Note: the PDK is modified. The flow below ran on ASAP7 with modified .lib files, in which the cells' delays, pin capacitances and power were randomly rescaled. The results are therefore not those of the original ASAP7. The other PDK files (.lef, .gds, wire RC) are unchanged.

[config.mk]
export PLATFORM = asap7
export DESIGN_NAME = dm_cache_controller
export DESIGN_NICKNAME = d
export VERILOG_FILES = /design/src/rtl/dm_cache_controller.sv
export SDC_FILE = /design/constraint.sdc
export NUM_CORES = 1
export LEC_CHECK = 0
export BC_NLDM_LIB_FILES = /design/modified/asap7sc7p5t_AO_RVT_FF_nldm_211120.lib /design/modified/asap7sc7p5t_INVBUF_RVT_FF_nldm_220122.lib /design/modified/asap7sc7p5t_OA_RVT_FF_nldm_211120.lib /design/modified/asap7sc7p5t_SIMPLE_RVT_FF_nldm_211120.lib /design/modified/asap7sc7p5t_SEQ_RVT_FF_nldm_220123.lib
export BUFFER_PORTS_ARGS = -buffer_cell BUFx2_ASAP7_75t_R
export CAP_MARGIN = 15
export CELL_PAD_IN_SITES_DETAIL_PLACEMENT = 0
export CELL_PAD_IN_SITES_GLOBAL_PLACEMENT = 1
export CORE_ASPECT_RATIO = 1.5
export CORE_MARGIN = 1.5
export CORE_UTILIZATION = 30
export CORNER = BC
export CTS_BUF_LIST = BUFx2_ASAP7_75t_R
export CTS_CLUSTER_DIAMETER = 25
export CTS_CLUSTER_SIZE = 14
export DETAILED_ROUTE_END_ITERATION = 7
export GPL_ROUTABILITY_DRIVEN = 0
export HOLD_SLACK_MARGIN = 5.0
export MAX_ROUTING_LAYER = M5
export PLACE_DENSITY_LB_ADDON = 0.1
export SLEW_MARGIN = 20
export SYNTH_ARGS = -nofsm -noshare
export SYNTH_HDL_FRONTEND = slang
export SYNTH_SLANG_ARGS = --single-unit
export TNS_END_PERCENT = 100
[constraint.sdc]
# times in ps, capacitances in fF
create_clock -name clk -period 200 [get_ports clk]
set_input_delay 50 -clock clk [delete_from_list [all_inputs] [get_ports clk]]
set_output_delay 50 -clock clk [all_outputs]
set_load 1 [all_outputs]
[src/rtl/dm_cache_controller.sv]
// Sequencing FSM for a direct-mapped data cache: initial valid sweep, tag lookup,
// word-by-word block refill from main memory, tag update and hit/access statistics.
module dm_cache_controller #(
  parameter int ADDR_W = 15,
  parameter int IDX_W  = 10,
  parameter int OFS_W  = 2,
  parameter int CNT_W  = 16,
  localparam int TAG_W = ADDR_W - IDX_W - OFS_W
) (
  input  logic              clk,
  input  logic              rst,
  input  logic              req,
  input  logic [ADDR_W-1:0] address,
  output logic              req_ready,
  output logic              hit_OUT,
  output logic              finish_OUT,
  output logic [IDX_W-1:0]  cache_index,
  input  logic [TAG_W-1:0]  tag_rd,
  input  logic              valid_rd,
  output logic              tag_we,
  output logic              valid_clr,
  output logic [OFS_W-1:0]  word_sel,
  output logic              data_we,
  output logic              mem_rd,
  output logic [ADDR_W-1:0] mem_addr,
  input  logic              mem_ready,
  output logic [CNT_W-1:0]  hit_count,
  output logic [CNT_W-1:0]  access_count
);

  typedef enum logic [2:0] {
    S_INIT, S_IDLE, S_LOOKUP, S_FILL, S_UPDATE, S_DONE
  } state_t;

  state_t             r_state;
  state_t             w_next;
  logic [IDX_W-1:0]   r_init_cnt;
  logic [ADDR_W-1:0]  r_addr;
  logic [OFS_W-1:0]   r_w;
  logic               r_finish;
  logic               r_hit_out;
  logic [CNT_W-1:0]   r_hit_cnt;
  logic [CNT_W-1:0]   r_acc_cnt;

  logic [TAG_W-1:0]   w_tag;
  logic [IDX_W-1:0]   w_idx;
  logic               w_lookup_hit;

  assign w_tag        = r_addr[ADDR_W-1:IDX_W+OFS_W];
  assign w_idx        = r_addr[IDX_W+OFS_W-1:OFS_W];
  assign w_lookup_hit = valid_rd && (tag_rd == w_tag);

  // NOTE: every signal driven here gets a default first, so no path leaves one unassigned and no latch is inferred.
  always_comb begin
    w_next      = r_state;
    req_ready   = 1'b0;
    valid_clr   = 1'b0;
    tag_we      = 1'b0;
    data_we     = 1'b0;
    mem_rd      = 1'b0;
    cache_index = w_idx;
    word_sel    = '0;
    mem_addr    = '0;
    case (r_state)
      S_INIT: begin
        valid_clr   = 1'b1;
        cache_index = r_init_cnt;
        if (&r_init_cnt) w_next = S_IDLE;
      end
      S_IDLE: begin
        req_ready = 1'b1;
        if (req) w_next = S_LOOKUP;
      end
      S_LOOKUP: w_next = w_lookup_hit ? S_DONE : S_FILL;
      S_FILL: begin
        mem_rd   = 1'b1;
        mem_addr = {w_tag, w_idx, r_w};
        word_sel = r_w;
        if (mem_ready) begin
          data_we = 1'b1;
          if (&r_w) w_next = S_UPDATE;
        end
      end
      S_UPDATE: begin
        tag_we = 1'b1;
        w_next = S_DONE;
      end
      S_DONE:  w_next = S_IDLE;
      default: w_next = S_INIT;
    endcase
  end

  // NOTE: sequential state uses non-blocking assignments so every register samples pre-edge values.
  always_ff @(posedge clk or negedge rst) begin
    if (!rst) begin
      r_state    <= S_INIT;
      r_init_cnt <= '0;
      r_addr     <= '0;
      r_w        <= '0;
      r_finish   <= 1'b0;
      r_hit_out  <= 1'b0;
      r_hit_cnt  <= '0;
      r_acc_cnt  <= '0;
    end else begin
      r_state   <= w_next;
      r_finish  <= (w_next == S_DONE);
      // The hit flag lives only for the DONE cycle; a refill always finishes as a miss.
      r_hit_out <= (r_state == S_LOOKUP) && w_lookup_hit;
      if (r_state == S_INIT) r_init_cnt <= r_init_cnt + 1'b1;
      if (r_state == S_IDLE && req) r_addr <= address;
      if (r_state == S_LOOKUP) r_w <= '0;
      if (r_state == S_FILL && mem_ready && !(&r_w)) r_w <= r_w + 1'b1;
      if (r_state == S_DONE) begin
        if (!(&r_acc_cnt)) r_acc_cnt <= r_acc_cnt + 1'b1;
        if (r_hit_out && !(&r_hit_cnt)) r_hit_cnt <= r_hit_cnt + 1'b1;
      end
    end
  end

  assign finish_OUT   = r_finish;
  assign hit_OUT      = r_hit_out;
  assign hit_count    = r_hit_cnt;
  assign access_count = r_acc_cnt;

endmodule

[asap7_excerpts/config.mk]
# Some lines of asap7/config.mk
# A value set with ?= is a default, which the design's own settings replace.
export DONT_USE_CELLS          = *x1p*_ASAP7* *xp*_ASAP7*
export DONT_USE_CELLS          += SDF* ICG*
export MIN_ROUTING_LAYER       ?= M2
export MIN_CLK_ROUTING_LAYER   ?= M4
export MAX_ROUTING_LAYER       ?= M7
[asap7_excerpts/tech.lef]
# Some lines of asap7/lef/asap7_tech_1x_201209.lef
LAYER M2
  TYPE ROUTING ;
  DIRECTION HORIZONTAL ;
  WIDTH 0.018 ;
  PITCH 0.045 0.036 ;
END M2
LAYER M3
  TYPE ROUTING ;
  DIRECTION VERTICAL ;
  PITCH 0.036 ;
  WIDTH 0.018 ;
END M3
LAYER M4
  TYPE ROUTING ;
  DIRECTION HORIZONTAL ;
  PITCH 0.048 ;
  WIDTH 0.024 ;
END M4
LAYER M5
  TYPE ROUTING ;
  DIRECTION VERTICAL ;
  PITCH 0.048 ;
  WIDTH 0.024 ;
END M5
LAYER M6
  TYPE ROUTING ;
  DIRECTION HORIZONTAL ;
  PITCH 0.064 ;
  WIDTH 0.032 ;
END M6
LAYER M7
  TYPE ROUTING ;
  DIRECTION VERTICAL ;
  PITCH 0.064 ;
  WIDTH 0.032 ;
  TYPE ROUTING ;
  DIRECTION VERTICAL ;
END M7
# Some lines of asap7/lef/asap7sc7p5t_28_R_1x_220121a.lef
SITE asap7sc7p5t
  CLASS CORE ;
  SIZE 0.054 BY 0.270 ;
END asap7sc7p5t
[asap7_excerpts/setRC.tcl]
# Some lines of asap7/setRC.tcl
# kohm/um and fF/um, for estimates until the routed wires are extracted.
set_layer_rc -layer M2 -resistance 4.62311E-02 -capacitance 1.84542E-01
set_layer_rc -layer M3 -resistance 3.63251E-02 -capacitance 1.53955E-01
set_layer_rc -layer M4 -resistance 2.03083E-02 -capacitance 1.89434E-01
set_layer_rc -layer M5 -resistance 1.93005E-02 -capacitance 1.71593E-01
set_layer_rc -layer M6 -resistance 1.18619E-02 -capacitance 1.76146E-01
set_layer_rc -layer M7 -resistance 1.25311E-02 -capacitance 1.47030E-01
set_wire_rc -signal -resistance 3.23151E-02 -capacitance 1.73323E-01
set_wire_rc -clock -resistance 5.13971E-02 -capacitance 1.44549E-01
[asap7_excerpts/modified/cells.lib]
/* modified .lib (not the original values) */
/* Excerpt of the modified library that the flow read. Cells: for some kinds of gate, the type with
   the most instances after synthesis (run 1). It also covers part of the worst setup path after
   synthesis (run 1). Some of that path's arcs have their delay table, with only the index points
   near the path's slews and loads. Further tables are examples, with their first few index points
   only. All files have the units and conditions of the first. Everything else is left out. */
/* /design/modified/asap7sc7p5t_AO_RVT_FF_nldm_211120.lib (modified) */
library (asap7sc7p5t_AO_RVT_FF_nldm_211120) {
  delay_model : table_lookup;
  capacitive_load_unit (1,ff);
  leakage_power_unit : "1pW";
  time_unit : "1ps";
  voltage_unit : "1V";
  nom_voltage : 0.77;
  lu_table_template (delay_template_7x7_x1) {
    variable_1 : input_net_transition;
    variable_2 : total_output_net_capacitance;
  }
  cell (AO21x1_ASAP7_75t_R) {
    area : 0.08748;
    leakage_power () {
      value : 83.6554;
    }
    pin (Y) {
      direction : output;
      function : "(A1 * A2) + (B)";
      timing () {
        related_pin : "A1";
        timing_sense : positive_unate;
        timing_type : combinational;
        cell_rise (delay_template_7x7_x1) {
          index_1 ("5, 10");
          index_2 ("0.72, 1.44, 2.88");
          values ( \
            "14.1513, 16.7619, 21.438", \
            "15.159, 17.7738, 22.4436" \
          );
        }
      }
    }
    pin (A1) {
      direction : input;
      capacitance : 0.700609;
    }
    pin (A2) {
      direction : input;
      capacitance : 0.716615;
    }
    pin (B) {
      direction : input;
      capacitance : 0.716943;
    }
  }
}
/* /design/modified/asap7sc7p5t_INVBUF_RVT_FF_nldm_220122.lib (modified) */
library (asap7sc7p5t_INVBUF_RVT_FF_nldm_211120) {
  lu_table_template (delay_template_7x7_x1) {
    variable_1 : input_net_transition;
    variable_2 : total_output_net_capacitance;
  }
  cell (BUFx2_ASAP7_75t_R) {
    area : 0.0729;
    leakage_power () {
      value : 129.598;
    }
    pin (Y) {
      direction : output;
      function : "A";
    }
    pin (A) {
      direction : input;
      capacitance : 0.490486;
    }
  }
  cell (BUFx6f_ASAP7_75t_R) {
    area : 0.1458;
    pin (Y) {
      direction : output;
      function : "A";
      timing () {
        related_pin : "A";
        timing_sense : positive_unate;
        timing_type : combinational;
        cell_fall (delay_template_7x7_x1) {
          index_1 ("5, 10, 20, 40");
          index_2 ("2.88, 5.76");
          values ( \
            "12.7117, 14.4894", \
            "14.568, 16.3327", \
            "17.9203, 19.7123", \
            "22.7316, 24.6231" \
          );
        }
      }
    }
    pin (A) {
      direction : input;
      capacitance : 1.13319;
    }
  }
  cell (INVx1_ASAP7_75t_R) {
    area : 0.04374;
    leakage_power () {
      value : 42.0749;
    }
    pin (Y) {
      direction : output;
      function : "!A";
      timing () {
        related_pin : "A";
        timing_sense : negative_unate;
        timing_type : combinational;
        cell_rise (delay_template_7x7_x1) {
          index_1 ("5, 10, 20");
          index_2 ("0.72, 1.44");
          values ( \
            "5.40546, 7.46082", \
            "6.94372, 9.21103", \
            "9.12066, 12.1323" \
          );
        }
      }
    }
    pin (A) {
      direction : input;
      capacitance : 0.615344;
    }
  }
}
/* /design/modified/asap7sc7p5t_OA_RVT_FF_nldm_211120.lib (modified) */
library (asap7sc7p5t_OA_RVT_FF_nldm_211120) {
  lu_table_template (delay_template_7x7_x1) {
    variable_1 : input_net_transition;
    variable_2 : total_output_net_capacitance;
  }
  cell (OA21x2_ASAP7_75t_R) {
    area : 0.10206;
    leakage_power () {
      value : 106.554;
    }
    pin (Y) {
      direction : output;
      function : "(A1 * B) + (A2 * B)";
      timing () {
        related_pin : "A1";
        timing_sense : positive_unate;
        timing_type : combinational;
        cell_rise (delay_template_7x7_x1) {
          index_1 ("5, 10, 20");
          index_2 ("1.44, 2.88, 5.76");
          values ( \
            "14.5177, 16.8666, 20.8902", \
            "15.8742, 18.2237, 22.2441", \
            "18.4751, 20.8004, 24.8126" \
          );
        }
      }
    }
    pin (A1) {
      direction : input;
      capacitance : 0.575072;
    }
    pin (A2) {
      direction : input;
      capacitance : 0.603096;
    }
    pin (B) {
      direction : input;
      capacitance : 0.591779;
    }
  }
}
/* /design/modified/asap7sc7p5t_SIMPLE_RVT_FF_nldm_211120.lib (modified) */
library (asap7sc7p5t_SIMPLE_RVT_FF_nldm_250407) {
  lu_table_template (delay_template_7x7) {
    variable_1 : input_net_transition;
    variable_2 : total_output_net_capacitance;
  }
  power_lut_template (power_template_7x7) {
    variable_1 : input_transition_time;
    variable_2 : total_output_net_capacitance;
  }
  cell (AND2x2_ASAP7_75t_R) {
    area : 0.08748;
    cell_leakage_power : 89.5617;
    leakage_power () {
      value : 89.5617;
    }
    pin (Y) {
      direction : output;
      function : "(A * B)";
      timing () {
        related_pin : "A";
        timing_sense : positive_unate;
        timing_type : combinational;
        cell_rise (delay_template_7x7) {
          index_1 ("5, 10");
          index_2 ("1.44, 2.88");
          values ( \
            "12.4608, 14.5945", \
            "13.2926, 15.4242" \
          );
        }
      }
    }
    pin (A) {
      direction : input;
      capacitance : 0.497664;
    }
    pin (B) {
      direction : input;
      capacitance : 0.50777;
    }
  }
  cell (NAND2x1_ASAP7_75t_R) {
    area : 0.08748;
    cell_leakage_power : 62.0694;
    leakage_power () {
      value : 62.0694;
    }
    pin (Y) {
      direction : output;
      function : "(!A) + (!B)";
      timing () {
        related_pin : "A";
        timing_sense : negative_unate;
        timing_type : combinational;
        cell_rise (delay_template_7x7) {
          index_1 ("5, 10");
          index_2 ("0.72, 1.44, 2.88");
          values ( \
            "7.13454, 8.97662, 12.5574", \
            "8.64246, 10.4955, 14.1007" \
          );
        }
      }
    }
    pin (A) {
      direction : input;
      capacitance : 1.11135;
    }
    pin (B) {
      direction : input;
      capacitance : 1.11297;
    }
  }
  cell (NOR2x1_ASAP7_75t_R) {
    area : 0.08748;
    cell_leakage_power : 52.7538;
    leakage_power () {
      value : 52.7538;
    }
    pin (Y) {
      direction : output;
      function : "(!A * !B)";
      timing () {
        related_pin : "A";
        timing_sense : negative_unate;
        timing_type : combinational;
        cell_rise (delay_template_7x7) {
          index_1 ("5, 10, 20");
          index_2 ("0.72, 1.44");
          values ( \
            "6.86443, 8.7756", \
            "8.09743, 10.0696", \
            "9.68593, 12.0373" \
          );
        }
      }
      internal_power () {
        related_pin : "B";
        rise_power (power_template_7x7) {
          index_1 ("5, 10, 20");
          index_2 ("0.72, 1.44");
          values ( \
            "0.681849, 0.697607", \
            "0.66433, 0.677397", \
            "0.661234, 0.667864" \
          );
        }
      }
    }
    pin (A) {
      direction : input;
      capacitance : 1.22017;
    }
    pin (B) {
      direction : input;
      capacitance : 1.23669;
    }
  }
  cell (OR3x1_ASAP7_75t_R) {
    area : 0.08748;
    cell_leakage_power : 102.657;
    leakage_power () {
      value : 102.657;
    }
    pin (Y) {
      direction : output;
      function : "(A) + (B) + (C)";
    }
    pin (A) {
      direction : input;
      capacitance : 0.607936;
    }
    pin (B) {
      direction : input;
      capacitance : 0.570264;
    }
    pin (C) {
      direction : input;
      capacitance : 0.601029;
    }
  }
  cell (OR5x1_ASAP7_75t_R) {
    area : 0.11664;
    pin (Y) {
      direction : output;
      function : "(A) + (B) + (C) + (D) + (E)";
      timing () {
        related_pin : "C";
        timing_sense : positive_unate;
        timing_type : combinational;
        cell_fall (delay_template_7x7) {
          index_1 ("5, 10, 20, 40, 80");
          index_2 ("1.44, 2.88, 5.76");
          values ( \
            "35.2183, 40.7342, 49.8224", \
            "36.2277, 41.7401, 50.83", \
            "38.1451, 43.6548, 52.7462", \
            "41.6983, 47.2476, 56.3767", \
            "47.0549, 52.7969, 62.1657" \
          );
        }
      }
      timing () {
        related_pin : "E";
        timing_sense : positive_unate;
        timing_type : combinational;
        cell_fall (delay_template_7x7) {
          index_1 ("20, 40");
          index_2 ("0.72, 1.44, 2.88");
          values ( \
            "36.1642, 39.5558, 45.0719", \
            "38.7083, 42.1157, 47.6376" \
          );
        }
      }
    }
    pin (A) {
      direction : input;
      capacitance : 0.527626;
    }
    pin (B) {
      direction : input;
      capacitance : 0.485905;
    }
    pin (C) {
      direction : input;
      capacitance : 0.484041;
    }
    pin (D) {
      direction : input;
      capacitance : 0.484418;
    }
    pin (E) {
      direction : input;
      capacitance : 0.522334;
    }
  }
  cell (TIEHIx1_ASAP7_75t_R) {
    area : 0.04374;
    cell_leakage_power : 0.847549;
    leakage_power () {
      value : 0.847549;
    }
    pin (H) {
      direction : output;
      function : "1";
    }
  }
  cell (XNOR2x1_ASAP7_75t_R) {
    area : 0.17496;
    pin (Y) {
      direction : output;
      function : "(A * B) + (!A * !B)";
      timing () {
        related_pin : "B";
        timing_sense : non_unate;
        timing_type : combinational;
        cell_rise (delay_template_7x7) {
          index_1 ("10, 20");
          index_2 ("0.72, 1.44");
          values ( \
            "7.39287, 9.0321", \
            "8.91029, 10.8238" \
          );
        }
      }
    }
    pin (A) {
      direction : input;
      capacitance : 1.86615;
    }
    pin (B) {
      direction : input;
      capacitance : 1.88616;
    }
  }
  cell (XNOR2x2_ASAP7_75t_R) {
    area : 0.16038;
    cell_leakage_power : 202.218;
    leakage_power () {
      value : 202.218;
    }
    pin (Y) {
      direction : output;
      function : "(A * B) + (!A * !B)";
      internal_power () {
        related_pin : "B";
        rise_power (power_template_7x7) {
          index_1 ("5, 10");
          index_2 ("1.44, 2.88");
          values ( \
            "1.40939, 1.43163", \
            "1.39592, 1.41683" \
          );
        }
      }
    }
    pin (A) {
      direction : input;
      capacitance : 1.20129;
    }
    pin (B) {
      direction : input;
      capacitance : 1.12592;
    }
  }
}
/* /design/modified/asap7sc7p5t_SEQ_RVT_FF_nldm_220123.lib (modified) */
library (asap7sc7p5t_SEQ_RVT_FF_nldm_220123) {
  lu_table_template (delay_template_7x7) {
    variable_1 : input_net_transition;
    variable_2 : total_output_net_capacitance;
  }
  power_lut_template (passive_power_template_7x1) {
    variable_1 : input_transition_time;
  }
  cell (DFFASRHQNx1_ASAP7_75t_R) {
    area : 0.37908;
    leakage_power () {
      value : 259.313;
    }
    pin (QN) {
      direction : output;
      function : "IQN";
      timing () {
        related_pin : "CLK";
        timing_sense : non_unate;
        timing_type : rising_edge;
        cell_fall (delay_template_7x7) {
          index_1 ("5, 10, 20");
          index_2 ("1.44, 2.88, 5.76");
          values ( \
            "45.698, 52.835, 63.7206", \
            "47.435, 54.5728, 65.4551", \
            "50.5945, 57.742, 68.6249" \
          );
        }
      }
    }
    pin (CLK) {
      direction : input;
      capacitance : 0.457868;
      internal_power () {
        when : "(!D * !RESETN * !SETN * !QN)";
        rise_power (passive_power_template_7x1) {
          index_1 ("5, 10, 20");
          values ( \
            "0.291015, 0.286804, 0.282726" \
          );
        }
      }
    }
    pin (D) {
      direction : input;
      capacitance : 0.56732;
    }
    pin (RESETN) {
      direction : input;
      capacitance : 0.730647;
    }
    pin (SETN) {
      direction : input;
      capacitance : 1.05966;
    }
    ff (IQN,IQNN) {
      clear : "!SETN";
      clocked_on : "CLK";
      next_state : "!D";
      preset : "!RESETN";
    }
  }
}
The following results are with the modified .lib, not the original.
## Word-level counts from Yosys, hierarchy flattened

Cells that the tools add are included.
Widths: inputs -> output; s select.

- Output and inout bits: 66
- Word-level logic and storage cells: 53
- Bits in registers: 64
- Input port bits: 23

- Reductions and logical operators: 16
- Add/subtract/negate cells: 4
- Mux-type cells: 17
- Bitwise operators: 1
- Equality and inequality tests: 7

Operator list:

| kind | count |
|---|---|
| $add 16x1->16 const B | 2 |
| $reduce_and 16->1 | 2 |
| $pmux 3 s6 | 1 |
| $mux 15 | 1 |
| $mux 3 | 5 |
| $add 10x1->10 const B | 1 |
| $mux 10 | 1 |
| $reduce_and 10->1 | 1 |
| $eq 3x3->1 const B | 3 |
| $eq 3x2->1 const B | 2 |
| $logic_and 1x1->1 | 6 |
| $mux 1 | 6 |
| $mux 2 | 3 |
| $reduce_and 2->1 | 3 |
| $eq 3x1->1 const B | 1 |
| $eq 3x3->1 | 1 |
| $logic_not 3->1 | 1 |
| $add 2x1->2 const B | 1 |
| $logic_not 1->1 | 2 |
| $reduce_bool 2->1 | 1 |
| $not 1->1 | 1 |

## Logic depth before layout (Yosys ltp)

Gate-level depths: netlist (run 1).

- Depth after elaboration: 5
- Gate-level depth with buffers: 7
- Depth with buffers taken out: 5

## Worst setup path after synthesis (run 1)

OpenSTA, ideal clock, no wires.

- Path type: flip-flop to flip-flop
- Start: reg r_hit_cnt[2] (netlist: hit_count[2])
- End: reg r_hit_cnt[13] (netlist: hit_count[13])
- Path buffers: 1
- Stages on the path, launching flop included: 6
- Clock period less this slack: 217.8 ps
- Library setup time: 17.1 ps
- Path slack: -17.8 ps
- Data arrival time: 200.7 ps
- Required time: 182.9 ps
- Cell sequence: DFFASRHQNx1 OR5x1 OR5x1 BUFx6f OR5x1 XNOR2x1

- Word-level cells in the longest chain between the ends: 4
- Elaborated cells between the ends (all ways): 5
- Those cells by class: add/sub (1); reduce/logical (4)

RTL lines:

| what | line | source |
|---|---|---|
| start, declared | 42 | `logic [CNT_W-1:0] r_hit_cnt;` |
| start signal, assigned | 115 | `if (r_hit_out && !(&r_hit_cnt)) r_hit_cnt <= r_hit_cnt + 1'b1;` |
| parallel branches: the longest is 4 deep, another holds $add 16x1->16 | -- |  |

Several ways; the timed one is not identified.
A chain may end at the register's enable or synchronous reset.

## Worst setup path after layout (run 1)

- Start: reg r_state[2]
- End: out mem_addr[0]

- Word-level cells in the longest chain between the ends: 2

RTL lines:

| what | line | source |
|---|---|---|
| start, declared | 35 | `state_t r_state;` |
| start signal, assigned | 105 | `r_state <= w_next;` |
| $eq 3x2->1 | 64 | `case (r_state)` |
| $mux 15 | 64 |  |
| end, declared | 25 | `output logic [ADDR_W-1:0] mem_addr,` |

Every way passes these cells.

## The excerpt's cells in the synthesized netlist (run 1)

Instances and area:

| library cell | count | total area (sq um) |
|---|---|---|
| DFFASRHQNx1 | 62 | 23.503 |
| INVx1 | 47 | 2.056 |
| NOR2x1 | 36 | 3.149 |
| XNOR2x2 | 24 | 3.849 |
| OR3x1 | 19 | 1.662 |
| AND2x2 | 16 | 1.400 |
| BUFx2 | 15 | 1.094 |
| AO21x1 | 14 | 1.225 |
| OA21x2 | 9 | 0.919 |
| OR5x1 | 8 | 0.933 |
| NAND2x1 | 6 | 0.525 |
| XNOR2x1 | 1 | 0.175 |
| BUFx6f | 1 | 0.146 |
| TIEHIx1 | 1 | 0.044 |
| other types (16) | 73 | 8.384 |
| total | 332 | 49.062 |

## Cell delays on the worst setup path before layout (run 1)

OpenSTA, ideal clock, no wires.

- Path type: flip-flop to flip-flop
- Launch clock arrival: 0.0 ps

Arc by arc:

| library cell | timing arc | edge in and out | input slew (ps) | load (fF) | arc delay (ps) | output arrival (ps) |
|---|---|---|---|---|---|---|
| DFFASRHQNx1 | CLK -> QN | rise -> fall | 0.0 | 2.90 | 51.2 | 51.2 |
| OR5x1 | C -> Y | fall -> fall | 30.5 | 3.47 | 47.4 | 98.6 |
| OR5x1 | E -> Y | fall -> fall | 27.4 | 1.13 | 39.0 | 137.6 |
| BUFx6f | A -> Y | fall -> fall | 14.6 | 4.62 | 17.2 | 154.8 |
| OR5x1 | C -> Y | fall -> fall | 8.2 | 1.89 | 37.6 | 192.4 |
| XNOR2x1 | B -> Y | fall -> rise | 19.1 | 0.57 | 8.4 | 200.7 |

- Data arrival time: 200.7 ps
- Required time: 182.9 ps
- Path slack: -17.8 ps

The following results are with the modified .lib, not the original.
==> flow_summary.toml, run 1 <==
[status]
outcome = "finished with violations"
violations = "negative setup slack"

[final_layout]
diodes = 0
area_delta_synth_final_pct = 42.7
final_core_utilization_pct = 43.6
drive_gt1_share_pct = 49.1
final_net_count = 578
filler_cell_count = 883
final_cells = 674

[drt]
postRouteAntennaNets = 0
drt_wl_total_um = 1120
dr.pass1.iters = 2
routed_via_density = 5.50
drt_iter0_drc = 65
dr_total_vias = 3709
routed_wire_length_per_instance_um = 1.66
drc_errors = 0

[synth]
post-synth-top-area-fraction_pct = 47.9
ys.warnings.count = 1
yosysSeqAreaShare_pct = 47.9
synthDistinctLibCells = 30
postSynth.asyncResetShare_pct = 100
postSynth.topFlopCell = "DFFASRHQNx1"
ys_top_cells_by_area = "DFFASRHQNx1, XNOR2x2, NOR2x1"
synth_commonest_cells = "DFFASRHQNx1, INVx1, NOR2x1"
post-synth-top-count-cell = "DFFASRHQNx1"
synth_area_leader_cell = "DFFASRHQNx1"
synthCells = 332
mean_cell_area_of_the_mapped_netlist_sq_um = 0.148
postSynthRegisterBits = 62
post_synth_instance_area_sq_um = 49.1

[clock_network]
cts_tree = "done"
numClockSinks = 62
clkLatencyLatePin_ps = 49
cts-root-to-sink-buffers = 2
clkTransAtPathRegs_ps = 26
cts_htree_levels = 3
root_buffer = "BUFx2"
cts_made_buffers = 9

[global_routing]
gr-total-overflow = 0
grt_start_max_net_pins = 24
first_global_vias = 3657
grt_usage_pct = 7.23
grt_first_pass_wirelength_um = 1770

[die]
die_extent_in_y_um = 18.7
fp-row-count = 57
chip_width_um = 13.4
core_area_sq_um = 160
io-pin-count = 89
dieArea_sq_um = 251
initial_utilization_pct = 30.6

[timing]
post-route-period-util_pct = 125
hold_viol_final = 0
grt_setup_unrepaired = "true"
transition_time_at_the_pin_with_the_least_slew_margin_ps = 80.2
final_count_of_pins_violating_max_slew = 0
max_freq_mhz = 3990
post-route-min-period_ps = 251
max-slew-margin-rel_pct = 75.0
postLayoutSetupSlackWorst_ps = -50.6
setup_viol = 47
final.hold.worst_slack_ps = 11.7
worst_clk_skew_ps = 4.81

[worst_setup_path]
worstPathMaxFanout = 5
timing.critical_path.from_type = "register"
worst_ep_arrival_time_ps = 201
worstPathRequired_ps = 150
critical_path.slowest_cell = "DFFASRHQNx1"
max_stage_delay_ps = 58
r2r_setup_slack_ps = -16
crit_buf_inv = 3
setup.worst_path.end_class = "output pin"
cp_cell_sequence = "INVx1 -> OR3x2 -> BUFx6f -> NOR2x2 -> BUFx3"
criticalPathCategory = "register to output pin"
critical_path.top_delay_family = "flip-flops"

[power_and_ir_drop]
p_leak_nw = 55.8
ir_worst_vdd_mv = 4.98
pd_cells_nw_per_um2 = 24400

[placed_design]
count_of_port_buffers_added_during_placement = 86
dp_worst_setup_slack_ps = -8.86
placed_cells = 625
dp_hpwl_um = 878

[job]
timing.max_cap.violations = 0

[worst_hold_path]
class_of_the_tightest_hold_or_removal_check = "primary input to register"
==> registers in the layout, indices dropped and copies added (netlist names) <==
signal,cells
r_w,2
r_state,3
finish_OUT,1
access_count,16
r_init_cnt,10
r_addr,13
hit_OUT,1
hit_count,16
==> repair_timing <==
action / 4_1_cts / 5_1_grt
hold buffers: 1 / 0
hold endpoints to repair: 5 / 0
setup buffers: 20 / 12
endpoints found under the setup margin: 46 / 67
gates resized for setup: 39 / 24
pin swaps: 9 / 14
gates cloned: 1 / 0
==> area by class of cell <==
type	count	area (sq um)	area share (%)
multi-input cells	202	22.2	31.7
tie cells	62	2.71	3.87
clock buffers	11	0.802	1.15
repair buffers	171	14.8	21.1
well taps	114	3.32	4.75
flip-flops and latches	62	23.5	33.6
inverters	47	2.36	3.37
clock inverters	5	0.321	0.458
==> cells in the final DEF (no fill, tap or decap), types with 2 or more instances in the layout <==
master	Yosys	routed
BUFx3	4	94
BUFx2	15	75
DFFASRHQNx1	62	62
TIEHIx1	1	62
NOR2x1	36	33
INVx1	47	32
XNOR2x2	24	24
OR3x1	19	17
AND2x2	16	16
OR4x1	15	15
AO21x1	14	14
INVx2	0	13
BUFx6f	1	12
XOR2x2	10	10
AOI21x1	10	10
OA21x2	9	9
AND4x1	7	7
OR5x1	8	7
INVx3	0	6
AND3x1	8	6
NAND2x1	6	6
OAI21x1	5	5
OR2x2	5	5
NOR2x2	0	3
OR3x2	0	2
NOR3x1	2	2
==> worst paths after layout <==
check,from,endpoint,cells after the start
setup reg to reg,r_state[1],access_count[11],6
min in group asynchronous,rst,access_count[13],2
hold reg to reg,r_init_cnt[9],r_state[0],1
setup / recovery,r_state[2],mem_addr[0],5
hold / removal,address[9],r_addr[9],2
max in group asynchronous,rst,hit_count[10],3
==> cells by family after synthesis <==
logic type             Yosys count  synth area share [%]
AND/OR/NAND/NOR                124                  23.7
buffers and inverters           67                  7.43
flip-flops                      62                  47.9
AO/OA/AOI/OAI                   43                  9.36
XOR/XNOR                        35                  11.5
other                            1                0.0892
==> where the power goes <==
group,internal [W],switching [W]
registers,0.000412,0.000121
logic,0.000526,0.000411
clock network,0.0000748,0.000162
total,0.00101,0.000694
==> per-stage QoR <==
stage,instance area [sq um],power [W],setup TNS (ps)
detailed placement,64.5,0.00134,-76.4
finish,70.0,0.00171,-1508
global route,70.0,0.00179,-1933
floorplan,51.9,0.00110,-50.6
CTS,68.6,0.00171,-1579
global placement,64.5,0.00134,-71.4
==> layer usage <==
| metal | wire [um] | part of all wire (%) | track usage [%] | vias up |
|---|---|---|---|---|
| M6 | 0 | 0 | - | 0 |
| M7 | 0 | 0 | - | - |
| M5 | 56 | 5.0 | 2.47 | 0 |
| M2 | 419 | 38 | 11.0 | 2053 |
| M3 | 555 | 50 | 11.5 | 147 |
| M4 | 86 | 7.7 | 2.20 | 44 |
| M1 | - | - | - | 1465 |
==> worst register-to-register path, stage delays in order (launching register included) <==
cell and delay (ps):
DFFASRHQNx1 58, BUFx3 21, BUFx6f 14, INVx4 6, OR5x2 50, OR4x1 36
XNOR2x2 19
Power figures use the tool's default switching activity.
==> run 2, diff against run 1 <==
--- a/config.mk
+++ b/config.mk
@@ -15,5 +15,5 @@
 export CORE_UTILIZATION = 30
 export CORNER = BC
-export CTS_BUF_LIST = BUFx2_ASAP7_75t_R
+export CTS_BUF_LIST = BUFx16f_ASAP7_75t_R
 export CTS_CLUSTER_DIAMETER = 25
 export CTS_CLUSTER_SIZE = 14
==> constraint.sdc (replaced) <==
# times in ps, capacitances in fF
create_clock -name clk -period 200 [get_ports clk]
set_input_delay 50 -clock clk [delete_from_list [all_inputs] [get_ports clk]]
set_output_delay 50 -clock clk [all_outputs]
set_load 10 [all_outputs]
The following results are with the modified .lib, not the original.
==> flow_summary.toml, run 2 (same netlist as run 1, synthesis figures left out) <==
[clock_network]
clkTransAtPathRegs_ps = 8
ctsHoldBuffers = 0
cts-root-to-sink-buffers = 2
root_buffer = "BUFx16f"
cts_tree = "done"
numClockSinks = 62
clkLatencyLatePin_ps = 40
cts_htree_levels = 3
cts_made_buffers = 9

[worst_setup_path]
cp_cell_sequence = "BUFx3 -> NAND3x2 -> INVx2 -> AND2x2 -> AOI21x1 -> BUFx6f"
critical_path.top_delay_family = "buffers and inverters"
setup.worst_path.end_class = "output pin"
worstRegToRegCells = 7
worstPathMaxFanout = 5
worst_r2r_startpoint = "r_state[2]"
r2r_setup_slack_ps = -38
worst_r2r_endpoint = "access_count[11]"
max_stage_delay_ps = 55
critical_path.slowest_cell = "DFFASRHQNx1"
timing.critical_path.from_type = "register"
criticalPathCategory = "register to output pin"
worstPathRequired_ps = 150
crit_buf_inv = 3
worst_ep_arrival_time_ps = 198

[drt]
drt_wl_total_um = 1150
postRouteAntennaNets = 0
routed_wire_length_per_instance_um = 1.72
drt_iter0_drc = 53
dr_total_vias = 3641
routed_via_density = 5.46
drc_errors = 0
dr.pass1.iters = 2

[final_layout]
final_core_utilization_pct = 47.9
final_net_count = 571
final_cells = 667
final_cell_mix = "BUFx3, DFFASRHQNx1, TIEHIx1, BUFx6f"
area_delta_synth_final_pct = 56.6
final_common_cell = "BUFx3"
drive_gt1_share_pct = 49.7
final_area_sq_um = 76.8
diodes = 0

[timing]
hold_viol_final = 0
setup_viol = 69
post-route-period-util_pct = 124
transition_time_at_the_pin_with_the_least_slew_margin_ps = 73.0
max-slew-margin-rel_pct = 77.2
postLayoutSetupSlackWorst_ps = -48.1
final_count_of_pins_violating_max_slew = 0
max_freq_mhz = 4030
worst_clk_skew_ps = 3.55
grt_setup_unrepaired = "true"
post-route-min-period_ps = 248

[die]
initial_utilization_pct = 30.6
dieArea_sq_um = 251
core_area_sq_um = 160
io-pin-count = 89
die_extent_in_y_um = 18.7
chip_width_um = 13.4
fp-row-count = 57

[worst_hold_path]
class_of_the_tightest_hold_or_removal_check = "primary input to async pin"

[global_routing]
first_global_vias = 3713
gr-total-overflow = 0
grt_usage_pct = 7.41
grt_start_max_net_pins = 28
grt_first_pass_wirelength_um = 1810

[power_and_ir_drop]
net-switching-power_w = 0.00128
p_leak_nw = 66.6
netSwitchingFraction_pct = 44.4
internal_power_w = 0.00160
pwr-share-clk_pct = 20.3
seq_power_share_pct = 19.5
ir_worst_vdd_mv = 10.3
power_frac_comb_pct = 60.2
pd_cells_nw_per_um2 = 37600

[status]
outcome = "finished with violations"
violations = "negative setup slack"

[placed_design]
count_of_port_buffers_added_during_placement = 86
dpl_cell_area_sq_um = 67.2
placed_cells = 638
dp_hpwl_um = 915

[job]
timing.max_cap.violations = 0
run 2: changes by cell type in the layout (fill, tap and decap cells not counted), moves of 9 or more:
cell	change
INVx1	+13
BUFx16f	+9
BUFx2	-30
BUFx6f	+34
NOR2x1	-18
AND2x4	+10
NOR2x2	+18
AND2x2	-10
BUFx3	-31
run 2: metrics by stage:
step | total power (W) | setup WS [ps] | setup TNS (ps) | hold slack, ps
2_1_floorplan | 0.00166 | -10.1 | -167 | 30.9
3_3_place_gp | 0.00194 | -21.5 | -702 | 46.0
3_5_place_dp | 0.00194 | -21.4 | -706 | 47.1
4_1_cts | 0.00279 | -50.7 | -1864 | 17.2
5_1_grt | 0.00298 | -56.0 | -2525 | 17.3
6_report | 0.00289 | -48.1 | -2114 | 17.1
run 2: worst register-to-register path: cells and delay by family (launching register included):
kind | cells | stage delay, ps
buffers and inverters | 4 | 65
and+or+nand+nor | 2 | 82
DFF | 1 | 55
xor gates and xnor gates | 1 | 19
run 2: final cells by class:
class / instances / area (sq um)
tap: 114 / 3.32
timing repair inverter: 1 / 0.0583
clock inverter: 7 / 0.423
multi-input combinational: 202 / 24.1
timing repair buffer: 163 / 17.6
fill: 855 / 83.6
sequential: 62 / 23.5
tie: 62 / 2.71
clock buffer: 9 / 2.89
inverter: 47 / 2.23
run 2: metal layers:
layer | wire length [um] | GRT usage (%) | share of wire (%)
M6 | 0 | - | 0
M5 | 43 | 1.86 | 3.7
M2 | 417 | 11.0 | 36
M4 | 79 | 2.65 | 6.9
M7 | 0 | - | 0
M3 | 608 | 12.2 | 53
run 2: power groups by stage:
stage | clock network, W | registers (W) | logic (W)
floorplan | 0 | 0.000541 | 0.00112
global placement | 0 | 0.000556 | 0.00138
detailed placement | 0 | 0.000555 | 0.00138
CTS | 0.000597 | 0.000552 | 0.00164
global route | 0.000612 | 0.000572 | 0.00180
finish | 0.000588 | 0.000563 | 0.00174
run 2: repair_timing:
item	CTS	global route
endpoints found under the setup margin	56	80
pin swaps	19	15
setup buffers	4	7
gates cloned	0	3
gates resized for setup	117	46
run 2: how the worst max path moves through the flow:
stage	slack (ps)	endpoint	start	cells past startpoint
after floorplan	-10	hit_count[12]	hit_count[1]	5
after global placement	-21	cache_index[4]	r_state[2]	6
after detailed placement	-21	cache_index[2]	r_state[2]	6
after CTS	-51	word_sel[0]	r_state[2]	5
after global routing	-56	cache_index[1]	r_state[2]	6
final	-48	cache_index[1]	r_state[2]	6
==> run 3, diff against run 2 <==
BUFFER_PORTS_ARGS = not set   (was -buffer_cell BUFx2_ASAP7_75t_R)
DONT_BUFFER_PORTS = 1   (was not set)
PLACE_DENSITY_LB_ADDON = 0.2   (was 0.1)
The following results are with the modified .lib, not the original.
==> flow_summary.toml, run 3 (same netlist as run 1, synthesis figures left out) <==
[timing]
max-slew-margin-rel_pct = 29.2
grt_setup_unrepaired = "true"
post-route-period-util_pct = 121
max_freq_mhz = 4120
final_count_of_pins_violating_max_slew = 0
hold_viol_final = 0
postLayoutSetupSlackWorst_ps = -42.8
worst_clk_skew_ps = 2.97
transition_time_at_the_pin_with_the_least_slew_margin_ps = 227
post-route-min-period_ps = 243
setup_viol = 67

[worst_setup_path]
worst_path_most_repeated_cell = "BUFx6f"
worst_ep_arrival_time_ps = 193
worstPathMaxFanout = 10
critical_path.top_delay_family = "buffers and inverters"
cp_cell_sequence = "BUFx6f -> NAND3x2 -> BUFx6f -> AOI21x1 -> BUFx6f"
setup.worst_path.end_class = "output pin"
worstSetupPathDepth = 5
timing.critical_path.from_type = "register"
crit_buf_inv = 3
worstRegToRegCells = 7
max_stage_delay_ps = 56
worstPathRequired_ps = 150
critical_path.slowest_cell = "DFFASRHQNx1"
criticalPathCategory = "register to output pin"

[power_and_ir_drop]
pd_cells_nw_per_um2 = 38800
ir_worst_vdd_mv = 11.3
power_frac_comb_pct = 58.4
p_leak_nw = 58.4
fin_total_pwr_w = 0.00275
internal_power_w = 0.00150
pwr-share-clk_pct = 21.3
net-switching-power_w = 0.00125
seq_power_share_pct = 20.4
netSwitchingFraction_pct = 45.4

[worst_hold_path]
holdPathStages = 1
class_of_the_tightest_hold_or_removal_check = "primary input to register"

[final_layout]
drive_gt1_share_pct = 41.9
final_cell_mix = "DFFASRHQNx1, TIEHIx1, BUFx3, INVx1, BUFx6f"
final_core_utilization_pct = 44.2
sequential_cell_area_sq_um = 23.5
final_net_count = 510
multi_input_comb_area_sq_um = 23.6
filler_cell_count = 825
diodes = 0
area_delta_synth_final_pct = 44.3
final_area_sq_um = 70.8

[global_routing]
grt_first_pass_wirelength_um = 1750
grt_usage_pct = 7.27
first_global_vias = 3367
gr-total-overflow = 0
grt_start_max_net_pins = 63

[drt]
drc_errors = 0
routed_wire_length_per_instance_um = 1.90
dr_total_vias = 3453
dr.pass1.iters = 2
drt_iter0_drc = 64
routed_via_density = 5.70
postRouteAntennaNets = 0
drt_wl_total_um = 1150

[die]
fp-row-count = 57
core_area_sq_um = 160
io-pin-count = 89
chip_width_um = 13.4
dieArea_sq_um = 251
initial_utilization_pct = 30.6
die_extent_in_y_um = 18.7

[clock_network]
numClockSinks = 62
cts-root-to-sink-buffers = 2
root_buffer = "BUFx16f"
clkTransAtPathRegs_ps = 9
cts_made_buffers = 9
clkLatencyLatePin_ps = 39
cts_htree_levels = 3
cts_tree = "done"

[job]
timing.max_cap.violations = 0

[status]
violations = "negative setup slack"
outcome = "finished with violations"

[placed_design]
dp_hpwl_um = 899
count_of_port_buffers_added_during_placement = 0
dpl_cell_area_sq_um = 64.2
==> run 3: cell count changes in the layout (fill, tap and decap cells not counted), sizes merged <==
cell and change:
BUF -61
==> run 3: final cells by class <==
type	count	area share [%]
sequential	62	33.2
timing repair buffer	102	17.0
timing repair inverter	1	0.103
inverter	47	3.13
tap	114	4.69
multi-input combinational	202	33.4
tie	62	3.83
clock buffer	9	4.08
clock inverter	7	0.576
==> run 3: path summary, 6_finish.rpt <==
kind | slack [ps] | start | end
hold reg to reg | 50 | r_init_cnt[9] | r_state[0]
hold / removal | 12 | address[6] | r_addr[6]
max in group asynchronous | 103 | rst | r_addr[12]
min in group asynchronous | 45 | rst | access_count[13]
setup / recovery | -43 | r_state[2] | cache_index[6]
setup reg to reg | -36 | r_state[2] | access_count[11]
==> run 3: power by group through the flow <==
stage / Combinational, W / Clock (W) / Sequential (W)
global placement: 0.00147 / 0 / 0.000562
finish: 0.00160 / 0.000585 / 0.000559
floorplan: 0.00112 / 0 / 0.000541
CTS: 0.00159 / 0.000594 / 0.000561
detailed placement: 0.00147 / 0 / 0.000563
global route: 0.00166 / 0.000609 / 0.000569
==> run 3: worst register-to-register path: cells and delay by family (launching register included) <==
| family | cells | stage delay [ps] |
|---|---|---|
| DFF | 1 | 56 |
| and+or+nand+nor | 2 | 82 |
| buffers and inverters | 4 | 64 |
| xor gates and xnor gates | 1 | 20 |
==> run 3: per-stage QoR <==
step | setup TNS (ps) | cells | hold slack [ps] | setup WS [ps]
floorplan | -167 | 393 | 30.9 | -10.1
global placement | -164 | 574 | 35.3 | -13.6
detailed placement | -164 | 574 | 35.2 | -13.6
CTS | -1408 | 599 | 10.8 | -45.8
global route | -2075 | 606 | 11.1 | -48.8
finish | -1729 | 606 | 12.4 | -42.8
==> run 3: repair_timing <==
action	4_1_cts	5_1_grt
pin swaps	13	8
gates cloned	1	2
endpoints found under the hold margin	62	0
resized for setup	29	16
setup endpoints to repair	39	65
setup buffers	7	6
hold buffers	1	0
==> run 3: per-layer routing <==
layer | wire, um | up-vias | GRT usage, % | part of all wire, %
M6 | 0 | 0 | - | 0
M7 | 0 | - | - | 0
M5 | 38 | 0 | 1.67 | 3.3
M4 | 122 | 41 | 3.34 | 11
M3 | 589 | 171 | 11.8 | 51
M1 | - | 1328 | - | -
M2 | 401 | 1913 | 10.5 | 35
